===== config.mk =====
export PLATFORM = ihp-sg13g2
export DESIGN_NAME = keypad_scanner_flat
export DESIGN_NICKNAME = d
export VERILOG_FILES = /design/src/rtl/keypad_scanner_pkg.sv /design/src/rtl/keypad_scanner_if.sv /design/src/rtl/keypad_scanner_debounce.sv /design/src/rtl/keypad_scanner.sv /design/src/flat_wrapper.sv
export SDC_FILE = /design/constraint.sdc
export NUM_CORES = 1
export LEC_CHECK = 0
export BUFFER_PORTS_ARGS = -buffer_cell sg13g2_buf_4
export CAP_MARGIN = 20
export CORE_MARGIN = 24
export CORE_UTILIZATION = 55
export CTS_BUF_LIST = sg13g2_buf_4 sg13g2_buf_8 sg13g2_buf_16
export CTS_CLUSTER_DIAMETER = 100
export DETAILED_ROUTE_END_ITERATION = 8
export PLACE_DENSITY = 0.87
export SYNTH_ARGS = -nofsm -noshare
export SYNTH_HDL_FRONTEND = slang
export SYNTH_SLANG_ARGS = --single-unit

===== constraint.sdc =====
create_clock -name clk -period 4 [get_ports clk]
set_input_delay 0 -clock clk [delete_from_list [all_inputs] [get_ports clk]]
set_output_delay 0 -clock clk [all_outputs]
set_load 0.01 [all_outputs]

===== src/rtl/keypad_scanner_pkg.sv =====
`default_nettype none
// ============================================================================
//  Module      : keypad_pkg
//  Description : Shared types and constants for the 4x4 keypad scanner:
//                per-scan result kinds, debounce states, matrix dimensions
//                and a row-counting helper.
//  Revision    : 1.0  initial release
// ============================================================================
package keypad_pkg;

    localparam int NUM_COLS = 4;
    localparam int NUM_ROWS = 4;

    // Outcome of one complete four-column scan.
    typedef enum logic [1:0] {
        NONE  = 2'd0,
        KEY   = 2'd1,
        MULTI = 2'd2
    } scan_result_t;

    typedef enum logic {
        RELEASED = 1'b0,
        PRESSED  = 1'b1
    } db_state_t;

    // Number of rows pulled low (rows are active-low).
    function automatic logic [2:0] count_low_rows(input logic [NUM_ROWS-1:0] rows);
        logic [2:0] cnt;
        cnt = 3'd0;
        for (int i = 0; i < NUM_ROWS; i++) begin
            if (!rows[i]) cnt = cnt + 3'd1;
        end
        return cnt;
    endfunction

endpackage
`default_nettype wire


===== src/rtl/keypad_scanner_if.sv =====
`default_nettype none
// ============================================================================
//  Module      : keypad_scanner_if
//  Description : Key output channel of the scanner. key_code/key_valid form a
//                valid/ready handshake with key_ready; key_held and overrun
//                are status flags.
//  Modports    : master - the scanner (drives code/valid/held/overrun)
//                slave  - the consumer (drives key_ready)
//  Revision    : 1.0  initial release
// ============================================================================
interface keypad_scanner_if;
    logic [3:0] key_code;
    logic       key_valid;
    logic       key_ready;
    logic       key_held;
    logic       overrun;

    modport master (
        output key_code,
        output key_valid,
        output key_held,
        output overrun,
        input  key_ready
    );

    modport slave (
        input  key_code,
        input  key_valid,
        input  key_held,
        input  overrun,
        output key_ready
    );
endinterface
`default_nettype wire


===== src/rtl/keypad_scanner_debounce.sv =====
`default_nettype none
// ============================================================================
//  Module      : keypad_debounce
//  Description : Press/release debouncer operating on whole-scan results.
//                A press is accepted after DEBOUNCE_SCANS consecutive scans
//                reporting the same single key; a release after the same
//                number of consecutive empty scans.
//  Ports       : clk, rst (async, active-low)
//                res_strobe  - one-cycle strobe, a scan result is present
//                res, res_code - scan result kind and key code
//                press_evt   - one-cycle press event (same cycle as strobe)
//                press_code  - code accompanying press_evt
//                key_held    - debounced key-down state
//  Revision    : 1.0  initial release
// ============================================================================
module keypad_debounce
    import keypad_pkg::*;
#(
    parameter int DEBOUNCE_SCANS = 4
) (
    input  logic         clk,
    input  logic         rst,
    input  logic         res_strobe,
    input  scan_result_t res,
    input  logic [3:0]   res_code,
    output logic         press_evt,
    output logic [3:0]   press_code,
    output logic         key_held
);

    localparam int CW = $clog2(DEBOUNCE_SCANS + 1);
    localparam logic [CW-1:0] CNT_TARGET = CW'(DEBOUNCE_SCANS);

    db_state_t     state, state_n;
    logic [3:0]    cand, cand_n;
    logic [CW-1:0] cnt, cnt_n;

    function automatic logic [CW-1:0] sat_inc(input logic [CW-1:0] v);
        return (v == CNT_TARGET) ? v : v + CW'(1);
    endfunction

    always_ff @(posedge clk or negedge rst) begin
        if (!rst) begin
            state <= RELEASED;
            cand  <= 4'd0;
            cnt   <= '0;
        end else begin
            state <= state_n;
            cand  <= cand_n;
            cnt   <= cnt_n;
        end
    end

    // One counter serves both directions: it counts matching presses while
    // RELEASED and empty scans while PRESSED, and is cleared on each change.
    always_comb begin
        state_n   = state;
        cand_n    = cand;
        cnt_n     = cnt;
        press_evt = 1'b0;
        if (res_strobe) begin
            case (state)
                RELEASED: begin
                    if (res == KEY) begin
                        if (res_code == cand) begin
                            cnt_n = sat_inc(cnt);
                        end else begin
                            cand_n = res_code;
                            cnt_n  = CW'(1);
                        end
                    end else begin
                        cnt_n = '0;
                    end
                    if (cnt_n == CNT_TARGET) begin
                        state_n   = PRESSED;
                        cnt_n     = '0;
                        press_evt = 1'b1;
                    end
                end
                PRESSED: begin
                    cnt_n = (res == NONE) ? sat_inc(cnt) : '0;
                    if (cnt_n == CNT_TARGET) begin
                        state_n = RELEASED;
                        cand_n  = 4'd0;
                        cnt_n   = '0;
                    end
                end
                default: begin
                    state_n = RELEASED;
                    cnt_n   = '0;
                end
            endcase
        end
    end

    assign press_code = cand_n;
    assign key_held   = (state == PRESSED);

endmodule
`default_nettype wire


===== src/rtl/keypad_scanner.sv =====
`default_nettype none
// ============================================================================
//  Module      : keypad_scanner
//  Description : 4x4 active-low key matrix scanner. Drives one column low at
//                a time, samples synchronised rows at the end of each column
//                dwell, classifies each full scan, debounces it and presents
//                accepted presses on a valid/ready channel.
//  Ports       : clk     - system clock
//                rst     - asynchronous active-low reset
//                row_in  - matrix rows, active-low, asynchronous
//                col_out - one-cold column drive
//                key_if  - key output channel (master side)
//  Revision    : 1.0  initial release
// ============================================================================
module keypad_scanner
    import keypad_pkg::*;
#(
    parameter int COL_DWELL      = 1000,
    parameter int DEBOUNCE_SCANS = 4
) (
    input  logic                    clk,
    input  logic                    rst,
    input  logic [NUM_ROWS-1:0]     row_in,
    output logic [NUM_COLS-1:0]     col_out,
    keypad_scanner_if.master        key_if
);

    localparam int DW = $clog2(COL_DWELL);
    localparam logic [DW-1:0] DWELL_LAST = DW'(COL_DWELL - 1);
    localparam logic [1:0]    COL_LAST   = 2'(NUM_COLS - 1);

    logic [NUM_ROWS-1:0] row_meta, row_sync;
    logic [DW-1:0]       dwell_cnt;
    logic [1:0]          col_idx;
    logic                sample, scan_end;

    logic [2:0]   low_count;
    logic         one_low, many_low;
    logic [1:0]   row_idx;

    logic [1:0]   hit_cnt, hit_tot;
    logic [3:0]   acc_code, code_tot;
    logic         acc_multi, multi_tot;
    scan_result_t result;

    logic         press_evt;
    logic [3:0]   press_code;
    logic         transfer;

    // Two-flop synchroniser; idle rows read as pulled-up.
    always_ff @(posedge clk or negedge rst) begin
        if (!rst) begin
            row_meta <= '1;
            row_sync <= '1;
        end else begin
            row_meta <= row_in;
            row_sync <= row_meta;
        end
    end

    assign sample   = (dwell_cnt == DWELL_LAST);
    assign scan_end = sample && (col_idx == COL_LAST);

    always_ff @(posedge clk or negedge rst) begin
        if (!rst) begin
            dwell_cnt <= '0;
            col_idx   <= 2'd0;
        end else begin
            dwell_cnt <= sample ? '0 : dwell_cnt + DW'(1);
            if (sample) col_idx <= col_idx + 2'd1;
        end
    end

    assign col_out = ~(4'b0001 << col_idx);

    // Classify the currently driven column.
    assign low_count = count_low_rows(row_sync);
    assign one_low   = (low_count == 3'd1);
    assign many_low  = (low_count >= 3'd2);

    always_comb begin
        row_idx = 2'd0;
        for (int r = NUM_ROWS - 1; r >= 0; r--) begin
            if (!row_sync[r]) row_idx = 2'(r);
        end
    end

    // Scan totals including the column being sampled right now, so the
    // result is available in the column-3 sample cycle itself. The hit
    // count only needs to distinguish 0, 1 and "2 or more".
    assign hit_tot   = (one_low && hit_cnt != 2'd2) ? hit_cnt + 2'd1 : hit_cnt;
    assign multi_tot = acc_multi | many_low;
    assign code_tot  = one_low ? {col_idx, row_idx} : acc_code;

    always_comb begin
        if (hit_tot == 2'd0)
            result = NONE;
        else if (hit_tot == 2'd1 && !multi_tot)
            result = KEY;
        else
            result = MULTI;
    end

    always_ff @(posedge clk or negedge rst) begin
        if (!rst) begin
            hit_cnt   <= 2'd0;
            acc_code  <= 4'd0;
            acc_multi <= 1'b0;
        end else if (sample) begin
            if (scan_end) begin
                hit_cnt   <= 2'd0;
                acc_code  <= 4'd0;
                acc_multi <= 1'b0;
            end else begin
                hit_cnt   <= hit_tot;
                acc_code  <= code_tot;
                acc_multi <= multi_tot;
            end
        end
    end

    keypad_debounce #(
        .DEBOUNCE_SCANS (DEBOUNCE_SCANS)
    ) u_debounce (
        .clk        (clk),
        .rst        (rst),
        .res_strobe (scan_end),
        .res        (result),
        .res_code   (code_tot),
        .press_evt  (press_evt),
        .press_code (press_code),
        .key_held   (key_if.key_held)
    );

    // Output holding register. A press arriving while an earlier code is
    // still unconsumed is dropped and flagged rather than overwriting it.
    assign transfer = key_if.key_valid && key_if.key_ready;

    always_ff @(posedge clk or negedge rst) begin
        if (!rst) begin
            key_if.key_code  <= 4'd0;
            key_if.key_valid <= 1'b0;
            key_if.overrun   <= 1'b0;
        end else begin
            if (press_evt && (!key_if.key_valid || key_if.key_ready)) begin
                key_if.key_code  <= press_code;
                key_if.key_valid <= 1'b1;
            end else if (transfer) begin
                key_if.key_valid <= 1'b0;
            end

            if (press_evt && key_if.key_valid && !key_if.key_ready)
                key_if.overrun <= 1'b1;
            else if (transfer)
                key_if.overrun <= 1'b0;
        end
    end

endmodule
`default_nettype wire


===== src/flat_wrapper.sv =====
// flat-port wrapper written by rule: the top's interface ports become plain ports
module keypad_scanner_flat import keypad_pkg::*;
#(
    parameter int COL_DWELL      = 1000,
    parameter int DEBOUNCE_SCANS = 4
)
  (clk, rst, row_in, col_out, key_if_key_code, key_if_key_valid, key_if_key_held, key_if_overrun, key_if_key_ready);
  keypad_scanner_if key_if_i ();
  input  logic clk;
  input  logic rst;
  input  logic [NUM_ROWS-1:0] row_in;
  output logic [NUM_COLS-1:0] col_out;
  output wire logic [$bits(key_if_i.key_code)-1:0] key_if_key_code;
  output wire logic [$bits(key_if_i.key_valid)-1:0] key_if_key_valid;
  output wire logic [$bits(key_if_i.key_held)-1:0] key_if_key_held;
  output wire logic [$bits(key_if_i.overrun)-1:0] key_if_overrun;
  input wire logic [$bits(key_if_i.key_ready)-1:0] key_if_key_ready;
  assign key_if_key_code = key_if_i.key_code;
  assign key_if_key_valid = key_if_i.key_valid;
  assign key_if_key_held = key_if_i.key_held;
  assign key_if_overrun = key_if_i.overrun;
  assign key_if_i.key_ready = key_if_key_ready;
  keypad_scanner #(.COL_DWELL(COL_DWELL), .DEBOUNCE_SCANS(DEBOUNCE_SCANS)) u_core (.clk(clk), .rst(rst), .row_in(row_in), .col_out(col_out), .key_if(key_if_i));
endmodule

==> reports/summary.txt, run 1 <==
RSZ-0062 raised after global routing: false
initial antenna violation count: 0
vias in the first global route: 2,003
initial drt markers: 133
CP endpoint: u_core.key_if.key_code[1]$_DFFE_PN0P_
clock root buffer: buf_4
GRT Resource Usage Total: 5.52%
Die Width: 137 um
first-pass GRT wire length: 12,200 um
worst min-delay path category: reg2reg
Final Cycle Share: 50.9%
total power: 0.777 mW
Fin Setup TNS: 0 ns
synthesized net count: 277
reg2reg start: u_core.row_sync[1]$_DFF_PN1_
share of cells above drive strength 1: 9.55%
Net count, final: 316
Post-Synthesis Cells: 270
Reg clk slew, reported paths: 0.04 ns
setup bufs post-CTS: 0
R2R cell count: 8
Synth cell types: 31
final wirelength: 7450 um
via count: 2,044
Slowest cell on crit path: nand4_1
crit-path max FO: 7
Crit. End Element: flop
RD Place Congestion: 0.486
clock skew: 0.0109 ns
post-DR wirelength/cell: 23.7 um
outcome: completed
Fin. Hold Viols: 0
multi-input logic area: 0.00198 mm^2
die height: 137 um
Worst EP arrival: 2.15 ns
number of fill cells: 375
critical path type: reg2reg
Ys Warns: 1
TritonCTS clock tree: built
syn_area_per_cell: 16.2 um^2
Worst path depth: 8
CTS Buf Count: 9
CTS Buffer Depth: 2
clock sink total: 41
Pre-Repair DR Iteration Count: 4
R2R setup slack: 1.96 ns
number of core rows: 22
Clock Latency Late Sink: 0.24 ns
Final Cell Area: 0.00475 mm^2
DRC viols: 0
tapcell count: 0
final core utilization: 64.3%
Fmax achieved: 0.491 GHz
post-synthesis sequential area ratio: 45.8%
WP buf/inv: 2
Synth top area share: 45.8%
Reg2Reg Capture Point: u_core.key_if.key_code[1]$_DFFE_PN0P_
crit path time final: 2.04 ns
required time of the critical path: 4.11 ns
H-Tree Depth: 3
Post-DP Area: 0.00448 mm^2
commonest non-fill, non-tap cells in the layout: dfrbpq_1, inv_1, o21ai_1
final slew viol count: 0
synthesized cell area: 0.00438 mm^2
Final WS setup: 1.96 ns
GRT Residual Overflow: 0
starting density of the core: 59.3%
IO Pins: 18
Max-Cap Viols: 0
max-fanout violation count: 0
largest net degree at the start of global routing: 9
most frequent CP cell: buf_1
Setup crit start: u_core.row_sync[1]$_DFF_PN1_
CP startpoint kind: flop
Seq cells post-synth: 41
CP max stage delay: 0.37 ns
cell taking the most area after synthesis: dfrbpq_1
post-DP HPWL: 5490 um
worst slack, placed: 2.05 ns
area grow syn2layout: 8.32%
Slew @ Worst Pin: 0.649 ns
Cell Chain, Critical Path: buf_1, buf_1, nor3_2, a22oi_1, a21oi_1, a221oi_1, nand4_1, mux2_1
Avg Vias per Cell: 6.51
final setup vio count: 0
sequential cell area: 0.00201 mm^2
Routed Antenna Nets: 0
IO Port Bufs: 17
top post-synthesis cells by area: dfrbpq_1, o21ai_1, a21oi_1
relative slew slack: 74.1%
Inserted Diodes: 0
P per Cell Area: 164 mW/mm^2
die area: 0.0188 mm^2
static leakage: 189 nW
Placeable Area: 0.00738 mm^2
peak supply drop: 1.42 mV
commonest non-fill, non-tap cell in the layout: dfrbpq_1
CP delay by family, top: compound AO/OA/AOI/OAI gates
logic make-up after synthesis:
group,count (synthesis),share of synthesized area [%]
AOI/OAI and AO/OA,66,15.1
xor gates and xnor gates,12,3.98
buffers and inverters,35,9.03
DFF,41,45.8
muxes,10,4.14
and+or+nand+nor,106,21.9
cell type report:
class	count	share of cell area, %
clock buffer	9	2.75
clock inverter	7	0.803
inverter	24	2.75
timing repair buffer	39	9.71
sequential	41	42.3
multi-input combinational	194	41.7
how the worst min path moves through the flow:
stage                                            start                      endpoint  cells after the start
after floorplan                              row_in[0]  u_core.row_meta[0]$_DFF_PN1_                      1
after global placement                       row_in[2]  u_core.row_meta[2]$_DFF_PN1_                      2
after detailed placement                     row_in[3]  u_core.row_meta[3]$_DFF_PN1_                      2
after CTS                 u_core.row_meta[0]$_DFF_PN1_  u_core.row_sync[0]$_DFF_PN1_                      0
after global routing      u_core.row_meta[3]$_DFF_PN1_  u_core.row_sync[3]$_DFF_PN1_                      0
final                     u_core.row_meta[3]$_DFF_PN1_  u_core.row_sync[3]$_DFF_PN1_                      0
sequential cells by signal, summed over array words and instances (netlist names):
register                    flops
u_core.key_if.overrun           1
u_core.acc_multi                1
u_core.dwell_cnt               10
u_core.acc_code                 4
u_core.row_meta                 4
u_core.u_debounce.cnt           3
u_core.hit_cnt                  2
u_core.key_if.key_code          4
u_core.u_debounce.key_held      1
u_core.row_sync                 4
u_core.col_idx                  2
u_core.u_debounce.cand          4
u_core.key_if.key_valid         1
worst reg2reg max path: cells and delay by family (launching register included):
| kind | cells | stage delay (ns) |
|---|---|---|
| and+or+nand+nor | 2 | 0.48 |
| buffers and inverters | 2 | 0.34 |
| DFF | 1 | 0.23 |
| AOI/OAI and AO/OA | 3 | 0.66 |
| muxes | 1 | 0.21 |
routing by layer:
layer / routed length, um / global-route usage [%]
Metal2: 3940 / 14.4
Metal3: 3100 / 8.12
Metal5: 24 / 0
Metal4: 389 / 0.283
timing repair:
| action | 4_1_cts | 5_1_grt |
|---|---|---|
| resized for setup | 0 | 0 |
| endpoints found under the hold margin | 9 | 0 |
| hold buffers | 6 | 0 |
per-stage QoR:
step / hold slack, ns / cells
after global placement: 0.121 / 292
after floorplan: 0.0508 / 270
after global routing: 0.198 / 314
after CTS: 0.196 / 314
after detailed placement: 0.122 / 292
final: 0.198 / 314
synthesized netlist by cell type:
master	n
nor3_2	1
o21ai_1	30
a21o_1	5
nor4_2	1
or4_1	1
nand3b_1	3
and2_1	8
buf_8	2
nand2_1	22
nor4_1	1
nor2b_2	1
buf_1	5
and3_1	2
or2_2	1
a221oi_1	7
dfrbpq_1	41
nand4_1	9
or2_1	6
and4_1	1
mux2_1	10
a21oi_1	20
xor2_1	5
nor2b_1	5
a22oi_1	4
nor2_1	19
nand3_1	13
nand2b_1	8
buf_16	4
xnor2_1	7
inv_1	24
nor3_1	4
power by group:
part / internal (mW) / switching (mW)
combinational: 0.0170 / 0.0226
clock: 0.0879 / 0.0973
sequential: 0.550 / 0.00211
Note: power is estimated with default switching activity, not from simulation.
==> run 2, diff against run 1 <==
ABC_AREA = 1   (was unset)
PLACE_DENSITY = 0.88   (was 0.87)
clock period = 1.97 ns   (was 4 ns; I/O delays follow)
==> run 2 against run 1 <==
- first-iteration DRC count down 35%
- hold slack worse by 0.18 ns
- critical path depth up 5
- via count decreased by 17%
- sequential power is 100% higher
- clock skew decreased by 0.0063 ns
- wire length is 24% lower
- register-to-register slack worse by 1.8 ns
- synthesized cell count shrank 5.6%
- area after synthesis shrank 15%
- critical path type unchanged
==> reports/summary.txt, run 2 <==
Synth cell types: 23 (was 31)
area grow syn2layout: 14.9% (was 8.32%)
CP startpoint kind: flop (unchanged)
number of fill cells: 327 (was 375)
syn_area_per_cell: 14.6 um^2 (was 16.2 um^2)
Placeable Area: 0.00652 mm^2 (was 0.00738 mm^2)
initial antenna violation count: 0 (unchanged)
Cell Chain, Critical Path: nand2_2, nor2b_2, inv_2, nor3_2, inv_2, nor2_2, inv_2, nor2_2, nand3_1, buf_1, o21ai_1, nand3_1, nand2_1 (was buf_1, buf_1, nor3_2, a22oi_1, a21oi_1, a221oi_1, nand4_1, mux2_1)
peak supply drop: 5.36 mV (was 1.42 mV)
max reg flops: 10 (unchanged)
GRT Residual Overflow: 0 (unchanged)
list of most frequent post-synthesis cells: nand2_1, dfrbpq_1, inv_1, nand3_1, nor2_1 (was dfrbpq_1, o21ai_1, inv_1, nand2_1, a21oi_1)
Avg Vias per Cell: 5.62 (was 6.51)
required time of the critical path: 2.07 ns (was 4.11 ns)
GRT Resource Usage Total: 4.78% (was 5.52%)
post_cts resized: 0 (unchanged)
final slew viol count: 0 (unchanged)
Fin. Hold Viols: 0 (unchanged)
critical path type: reg2reg (unchanged)
Net count, final: 303 (was 316)
most frequent CP cell: inv_2 (was buf_1)
outcome: completed (unchanged)
final wirelength: 5640 um (was 7450 um)
R2R cell count: 13 (was 8)
post-DR wirelength/cell: 18.7 um (was 23.7 um)
die area: 0.0170 mm^2 (was 0.0188 mm^2)
TritonCTS clock tree: built (unchanged)
Seq cells post-synth: 41 (unchanged)
die height: 130 um (was 137 um)
Clock Latency Late Sink: 0.22 ns (was 0.24 ns)
synthesized net count: 262 (was 277)
Fin Setup TNS: 0 ns (unchanged)
H-Tree Depth: 3 (unchanged)
Worst path depth: 13 (was 8)
Reg clk slew, reported paths: 0.04 ns (about the same)
commonest non-fill, non-tap cell in the layout: nand2_1 (was dfrbpq_1)
P per Cell Area: 364 mW/mm^2 (was 164 mW/mm^2)
multi-input logic area: 0.00150 mm^2 (was 0.00198 mm^2)
Primary FF master, synth: dfrbpq_1 (unchanged)
IO Pins: 18 (unchanged)
commonest non-fill, non-tap cells in the layout: nand2_1, inv_1, dfrbpq_1 (was dfrbpq_1, inv_1, o21ai_1)
number of core rows: 21 (was 22)
post-synthesis sequential area ratio: 53.9% (was 45.8%)
vias in the first global route: 1,734 (was 2,003)
tapcell count: 0 (unchanged)
WHS: 0.0133 ns (was 0.198 ns)
Inserted Diodes: 0 (unchanged)
Post-Synthesis Cells: 255 (was 270)
Die Width: 130 um (was 137 um)
cell taking the most area after synthesis: dfrbpq_1 (unchanged)
Fmax achieved: 0.565 GHz (was 0.491 GHz)
clock skew: 0.00456 ns (was 0.0109 ns)
crit path time final: 1.77 ns (was 2.04 ns)
first-pass GRT wire length: 9630 um (was 12,200 um)
starting density of the core: 57.2% (was 59.3%)
synthesized cell area: 0.00373 mm^2 (was 0.00438 mm^2)
Slew @ Worst Pin: 0.229 ns (was 0.649 ns)
static leakage: 162 nW (was 189 nW)
CTS Buffer Depth: 2 (unchanged)
Worst EP arrival: 1.87 ns (was 2.15 ns)
CP delay by family, top: simple AND/OR/NAND/NOR gates (was compound AO/OA/AOI/OAI gates)
Pre-Repair DR Iteration Count: 4 (unchanged)
sequential cell area: 0.00201 mm^2 (unchanged)
via count: 1,692 (was 2,044)
RD Place Congestion: 0.484 (was 0.486)
largest net degree at the start of global routing: 9 (unchanged)
RSZ-0062 raised after global routing: false (unchanged)
max-fanout violation count: 0 (unchanged)
initial drt markers: 87 (was 133)
final setup vio count: 0 (unchanged)
Slowest cell on crit path: dfrbpq_1 (was nand4_1)
WHS Path Cells: 4 (was 0)
clock sink total: 41 (unchanged)
Max-Cap Viols: 0 (unchanged)
IO Port Bufs: 17 (unchanged)
clock root buffer: buf_4 (unchanged)
Top reg by flops: u_core.dwell_cnt (unchanged)
Final Cycle Share: 89.9% (was 50.9%)
Synth top area share: 53.9% (was 45.8%)
setup bufs post-CTS: 0 (unchanged)
DRC viols: 0 (unchanged)
CP max stage delay: 0.21 ns (was 0.37 ns)
crit-path max FO: 6 (was 7)
Crit. End Element: flop (unchanged)
Routed Antenna Nets: 0 (unchanged)
top post-synthesis cells by area: dfrbpq_1, nand2_1, nand3_1 (was dfrbpq_1, o21ai_1, a21oi_1)
relative slew slack: 90.9% (was 74.1%)
WP buf/inv: 4 (was 2)
CTS Buf Count: 9 (unchanged)
share of cells above drive strength 1: 13.0% (was 9.55%)
Ys Warns: 1 (unchanged)
most common cell in the netlist: nand2_1 (was dfrbpq_1)
post-DP HPWL: 4510 um (was 5490 um)
worst min-delay path category: in2reg (was reg2reg)
-- run 2: repair_timing --
action | in CTS | in global routing
endpoints found under the hold margin | 10 | 0
hold buffers | 5 | 0
endpoints found under the setup margin | 0 | 4
-- run 2: layer usage --
layer | up-vias | routed length (um) | track usage [%]
Metal4 | 0 | 174 | 0
Metal1 | 915 | - | -
Metal5 | - | 0 | 0
Metal3 | 46 | 2370 | 7.49
Metal2 | 731 | 3090 | 12.2
-- run 2: worst register-to-register path, stage delays in order (launching register included) --
cell and delay (ns):
dfrbpq_1 0.21, nand2_2 0.08, nor2b_2 0.08, inv_2 0.06, nor3_2 0.19, inv_2 0.12
nor2_2 0.15, inv_2 0.09, nor2_2 0.07, nand3_1 0.13, buf_1 0.15, o21ai_1 0.16
nand3_1 0.11, nand2_1 0.04
-- run 2: metrics by stage --
step / instances / util, % / power (mW) / instance area, um^2 / worst slack (ns)
floorplan: 255 / - / 1.17 / 3730 / 0.478
global placement: 280 / 61.9 / 1.20 / 4030 / 0.257
detailed placement: 280 / 61.9 / 1.20 / 4030 / 0.195
CTS: 301 / 65.7 / 1.57 / 4280 / 0.173
global route: 301 / 65.7 / 1.60 / 4280 / 0.00653
finish: 301 / 65.7 / 1.56 / 4280 / 0.199
-- run 2: report_power, final --
part           internal [mW]  switching (mW)  total, mW
Clock                  0.178           0.189      0.368
Sequential              1.12         0.00279       1.12
Combinational         0.0283          0.0431     0.0714
-- run 2: worst paths after layout --
| check | endpoint | slack, ns | start |
|---|---|---|---|
| hold reg to reg | u_core.row_sync[3]$_DFF_PN1_ | 0.20 | u_core.row_meta[3]$_DFF_PN1_ |
| min in group asynchronous | u_core.acc_multi$_DFFE_PN0P_ | 0.37 | rst |
| hold / removal | u_core.key_if.key_valid$_DFFE_PN0P_ | 0.01 | key_if_key_ready |
| max in group asynchronous | u_core.acc_code[0]$_DFFE_PN0P_ | 0.98 | rst |
| setup reg to reg | u_core.key_if.key_code[2]$_DFFE_PN0P_ | 0.20 | u_core.dwell_cnt[0]$_DFF_PN0_ |
| setup / recovery | u_core.key_if.key_code[2]$_DFFE_PN0P_ | 0.20 | u_core.dwell_cnt[0]$_DFF_PN0_ |
-- run 2: kinds of logic (layout without fill, tap and decap cells) --
| kind of cell | Yosys count | count (layout) | share of synthesized area, % |
|---|---|---|---|
| AOI/OAI and AO/OA | 19 | 19 | 4.72 |
| xor gates and xnor gates | 7 | 7 | 2.73 |
| buffers and inverters | 39 | 85 | 5.94 |
| DFF | 41 | 41 | 53.9 |
| and+or+nand+nor | 149 | 149 | 32.7 |
-- run 2: cell type report --
cell class | count | area share [%]
Clock inverter | 7 | 0.889
Clock buffer | 9 | 3.05
Timing Repair Buffer | 31 | 9.19
Multi-Input combinational cell | 175 | 35.0
Inverter | 38 | 5.00
Sequential cell | 41 | 46.9
==> run 3, diff against run 2 <==
BUFFER_PORTS_ARGS = unset   (was -buffer_cell sg13g2_buf_4)
DONT_BUFFER_PORTS = 1   (was unset)
PLACE_DENSITY = 0.85   (was 0.88)
clock period = 2.05 ns   (was 1.97 ns; I/O delays follow)
==> run 3 against run 2 <==
- core utilization down 3.4 points
- cell count down 5.0%
- global-route usage up 0.21 points
- critical path depth up 3
- count of clock-buffer cells in the layout unchanged
==> reports/summary.txt, run 3 (synthesis results as in run 2) <==
static leakage: 171 nW (was 162 nW)
P per Cell Area: 368 mW/mm^2 (was 364 mW/mm^2)
RD Place Congestion: 0.453 (was 0.484)
crit-path max FO: 6 (unchanged)
number of core rows: 21 (unchanged)
share of cells above drive strength 1: 7.69% (was 13.0%)
relative slew slack: 90.4% (was 90.9%)
crit path time final: 1.72 ns (was 1.77 ns)
clock root buffer: buf_4 (unchanged)
CTS Buf Count: 9 (unchanged)
largest net degree at the start of global routing: 42 (was 9)
post_cts resized: 0 (unchanged)
H-Tree Depth: 3 (unchanged)
CP max stage delay: 0.21 ns (about the same)
final setup vio count: 0 (unchanged)
worst min-delay path category: in2reg (unchanged)
Pre-Repair DR Iteration Count: 4 (unchanged)
CP startpoint kind: flop (unchanged)
Die Width: 130 um (unchanged)
commonest non-fill, non-tap cells in the layout: nand2_1, inv_1, dfrbpq_1 (unchanged)
IO Pins: 18 (unchanged)
IO Port Bufs: 0 (was 17)
clock sink total: 41 (unchanged)
Worst EP arrival: 1.83 ns (was 1.87 ns)
die area: 0.0170 mm^2 (unchanged)
first-pass GRT wire length: 9810 um (was 9630 um)
via count: 1,647 (was 1,692)
Fmax achieved: 0.582 GHz (was 0.565 GHz)
Cell Chain, Critical Path: nand2_1, nand3_1, nand2_1, nand2_1, nand2_1, nand2b_1, nand2_1, nand2_1, nand2_1, nand2_1, nor2_1, nand2_2, nor2_2, inv_2, nand2_1, nand2_1 (was nand2_2, nor2b_2, inv_2, nor3_2, inv_2, nor2_2, inv_2, nor2_2, nand3_1, buf_1, o21ai_1, nand3_1, nand2_1)
critical path type: reg2reg (unchanged)
post-DR wirelength/cell: 20.8 um (was 18.7 um)
peak supply drop: 3.69 mV (was 5.36 mV)
tapcell count: 0 (unchanged)
max reg flops: 10 (unchanged)
final core utilization: 62.3% (was 65.7%)
WP buf/inv: 1 (was 4)
Post-DP Area: 0.00374 mm^2 (was 0.00403 mm^2)
Inserted Diodes: 0 (unchanged)
WHS Path Cells: 2 (was 4)
Routed Antenna Nets: 0 (unchanged)
commonest non-fill, non-tap cell in the layout: nand2_1 (unchanged)
required time of the critical path: 2.16 ns (was 2.07 ns)
GRT Resource Usage Total: 4.99% (was 4.78%)
post-DP HPWL: 4360 um (was 4510 um)
RSZ-0062 raised after global routing: false (unchanged)
DRC viols: 0 (unchanged)
Slew @ Worst Pin: 0.241 ns (was 0.229 ns)
vias in the first global route: 1,643 (was 1,734)
Top reg by flops: u_core.dwell_cnt (unchanged)
CP delay by family, top: simple AND/OR/NAND/NOR gates (unchanged)
TritonCTS clock tree: built (unchanged)
initial antenna violation count: 0 (unchanged)
final slew viol count: 0 (unchanged)
Worst path depth: 16 (was 13)
final wirelength: 5960 um (was 5640 um)
Clock Latency Late Sink: 0.23 ns (was 0.22 ns)
die height: 130 um (unchanged)
R2R setup slack: 0.33 ns (was 0.20 ns)
outcome: completed (unchanged)
Reg clk slew, reported paths: 0.04 ns (about the same)
Final Cell Area: 0.00406 mm^2 (was 0.00428 mm^2)
area grow syn2layout: 8.91% (was 14.9%)
Max-Cap Viols: 0 (unchanged)
starting density of the core: 57.2% (unchanged)
clock skew: 0.00625 ns (was 0.00456 ns)
initial drt markers: 62 (was 87)
CTS Buffer Depth: 2 (unchanged)
setup bufs post-CTS: 0 (unchanged)
Net count, final: 288 (was 303)
Post-CTS Hold Buffers: 6 (was 5)
most frequent CP cell: nand2_1 (was inv_2)
Crit. End Element: flop (unchanged)
Slowest cell on crit path: dfrbpq_1 (unchanged)
Fin Setup TNS: 0 ns (unchanged)
Placeable Area: 0.00652 mm^2 (unchanged)
Avg Vias per Cell: 5.76 (was 5.62)
max-fanout violation count: 0 (unchanged)
R2R cell count: 16 (was 13)
GRT Residual Overflow: 0 (unchanged)
Fin. Hold Viols: 0 (unchanged)
Final Cycle Share: 83.8% (was 89.9%)
run 3: report_power, final:
part / internal [mW] / switching [mW]
Clock: 0.171 / 0.182
Sequential: 1.07 / 0.00262
Combinational: 0.0226 / 0.0413
Total: 1.27 / 0.226
run 3: final cells by class:
| class | instances | area (um^2) |
|---|---|---|
| Clock buffer | 9 | 131 |
| Timing Repair Buffer | 16 | 171 |
| Sequential cell | 41 | 2010 |
| Clock inverter | 7 | 38.1 |
| Multi-Input combinational cell | 175 | 1500 |
| Inverter | 38 | 214 |
| Fill cell | 347 | 2450 |
run 3: worst paths after layout:
path / start / to
worst min-delay path: row_in[1] / u_core.row_meta[1]$_DFF_PN1_
worst max register to register: u_core.row_sync[0]$_DFF_PN1_ / u_core.key_if.key_code[2]$_DFFE_PN0P_
worst max-delay path: u_core.row_sync[0]$_DFF_PN1_ / u_core.key_if.key_code[2]$_DFFE_PN0P_
min in group asynchronous: rst / u_core.u_debounce.cnt[0]$_DFFE_PN0P_
max in group asynchronous: rst / u_core.row_meta[1]$_DFF_PN1_
worst min register to register: u_core.row_meta[2]$_DFF_PN1_ / u_core.row_sync[2]$_DFF_PN1_
run 3: metrics by stage:
stage               worst slack (ns)  power [mW]  hold WS (ns)  std cells
floorplan                      0.558        1.12        0.0508        255
global placement               0.450        1.13        0.0525        257
detailed placement             0.351        1.13        0.0555        257
CTS                            0.340        1.50         0.172        279
global route                   0.116        1.54         0.166        286
finish                         0.333        1.49         0.181        286
run 3: per-layer routing:
layer	vias up	wire, um	GRT usage (%)
Metal3	29	2210	6.61
Metal5	-	0	0
Metal2	730	3600	14.2
Metal1	888	-	-
Metal4	0	144	0.107
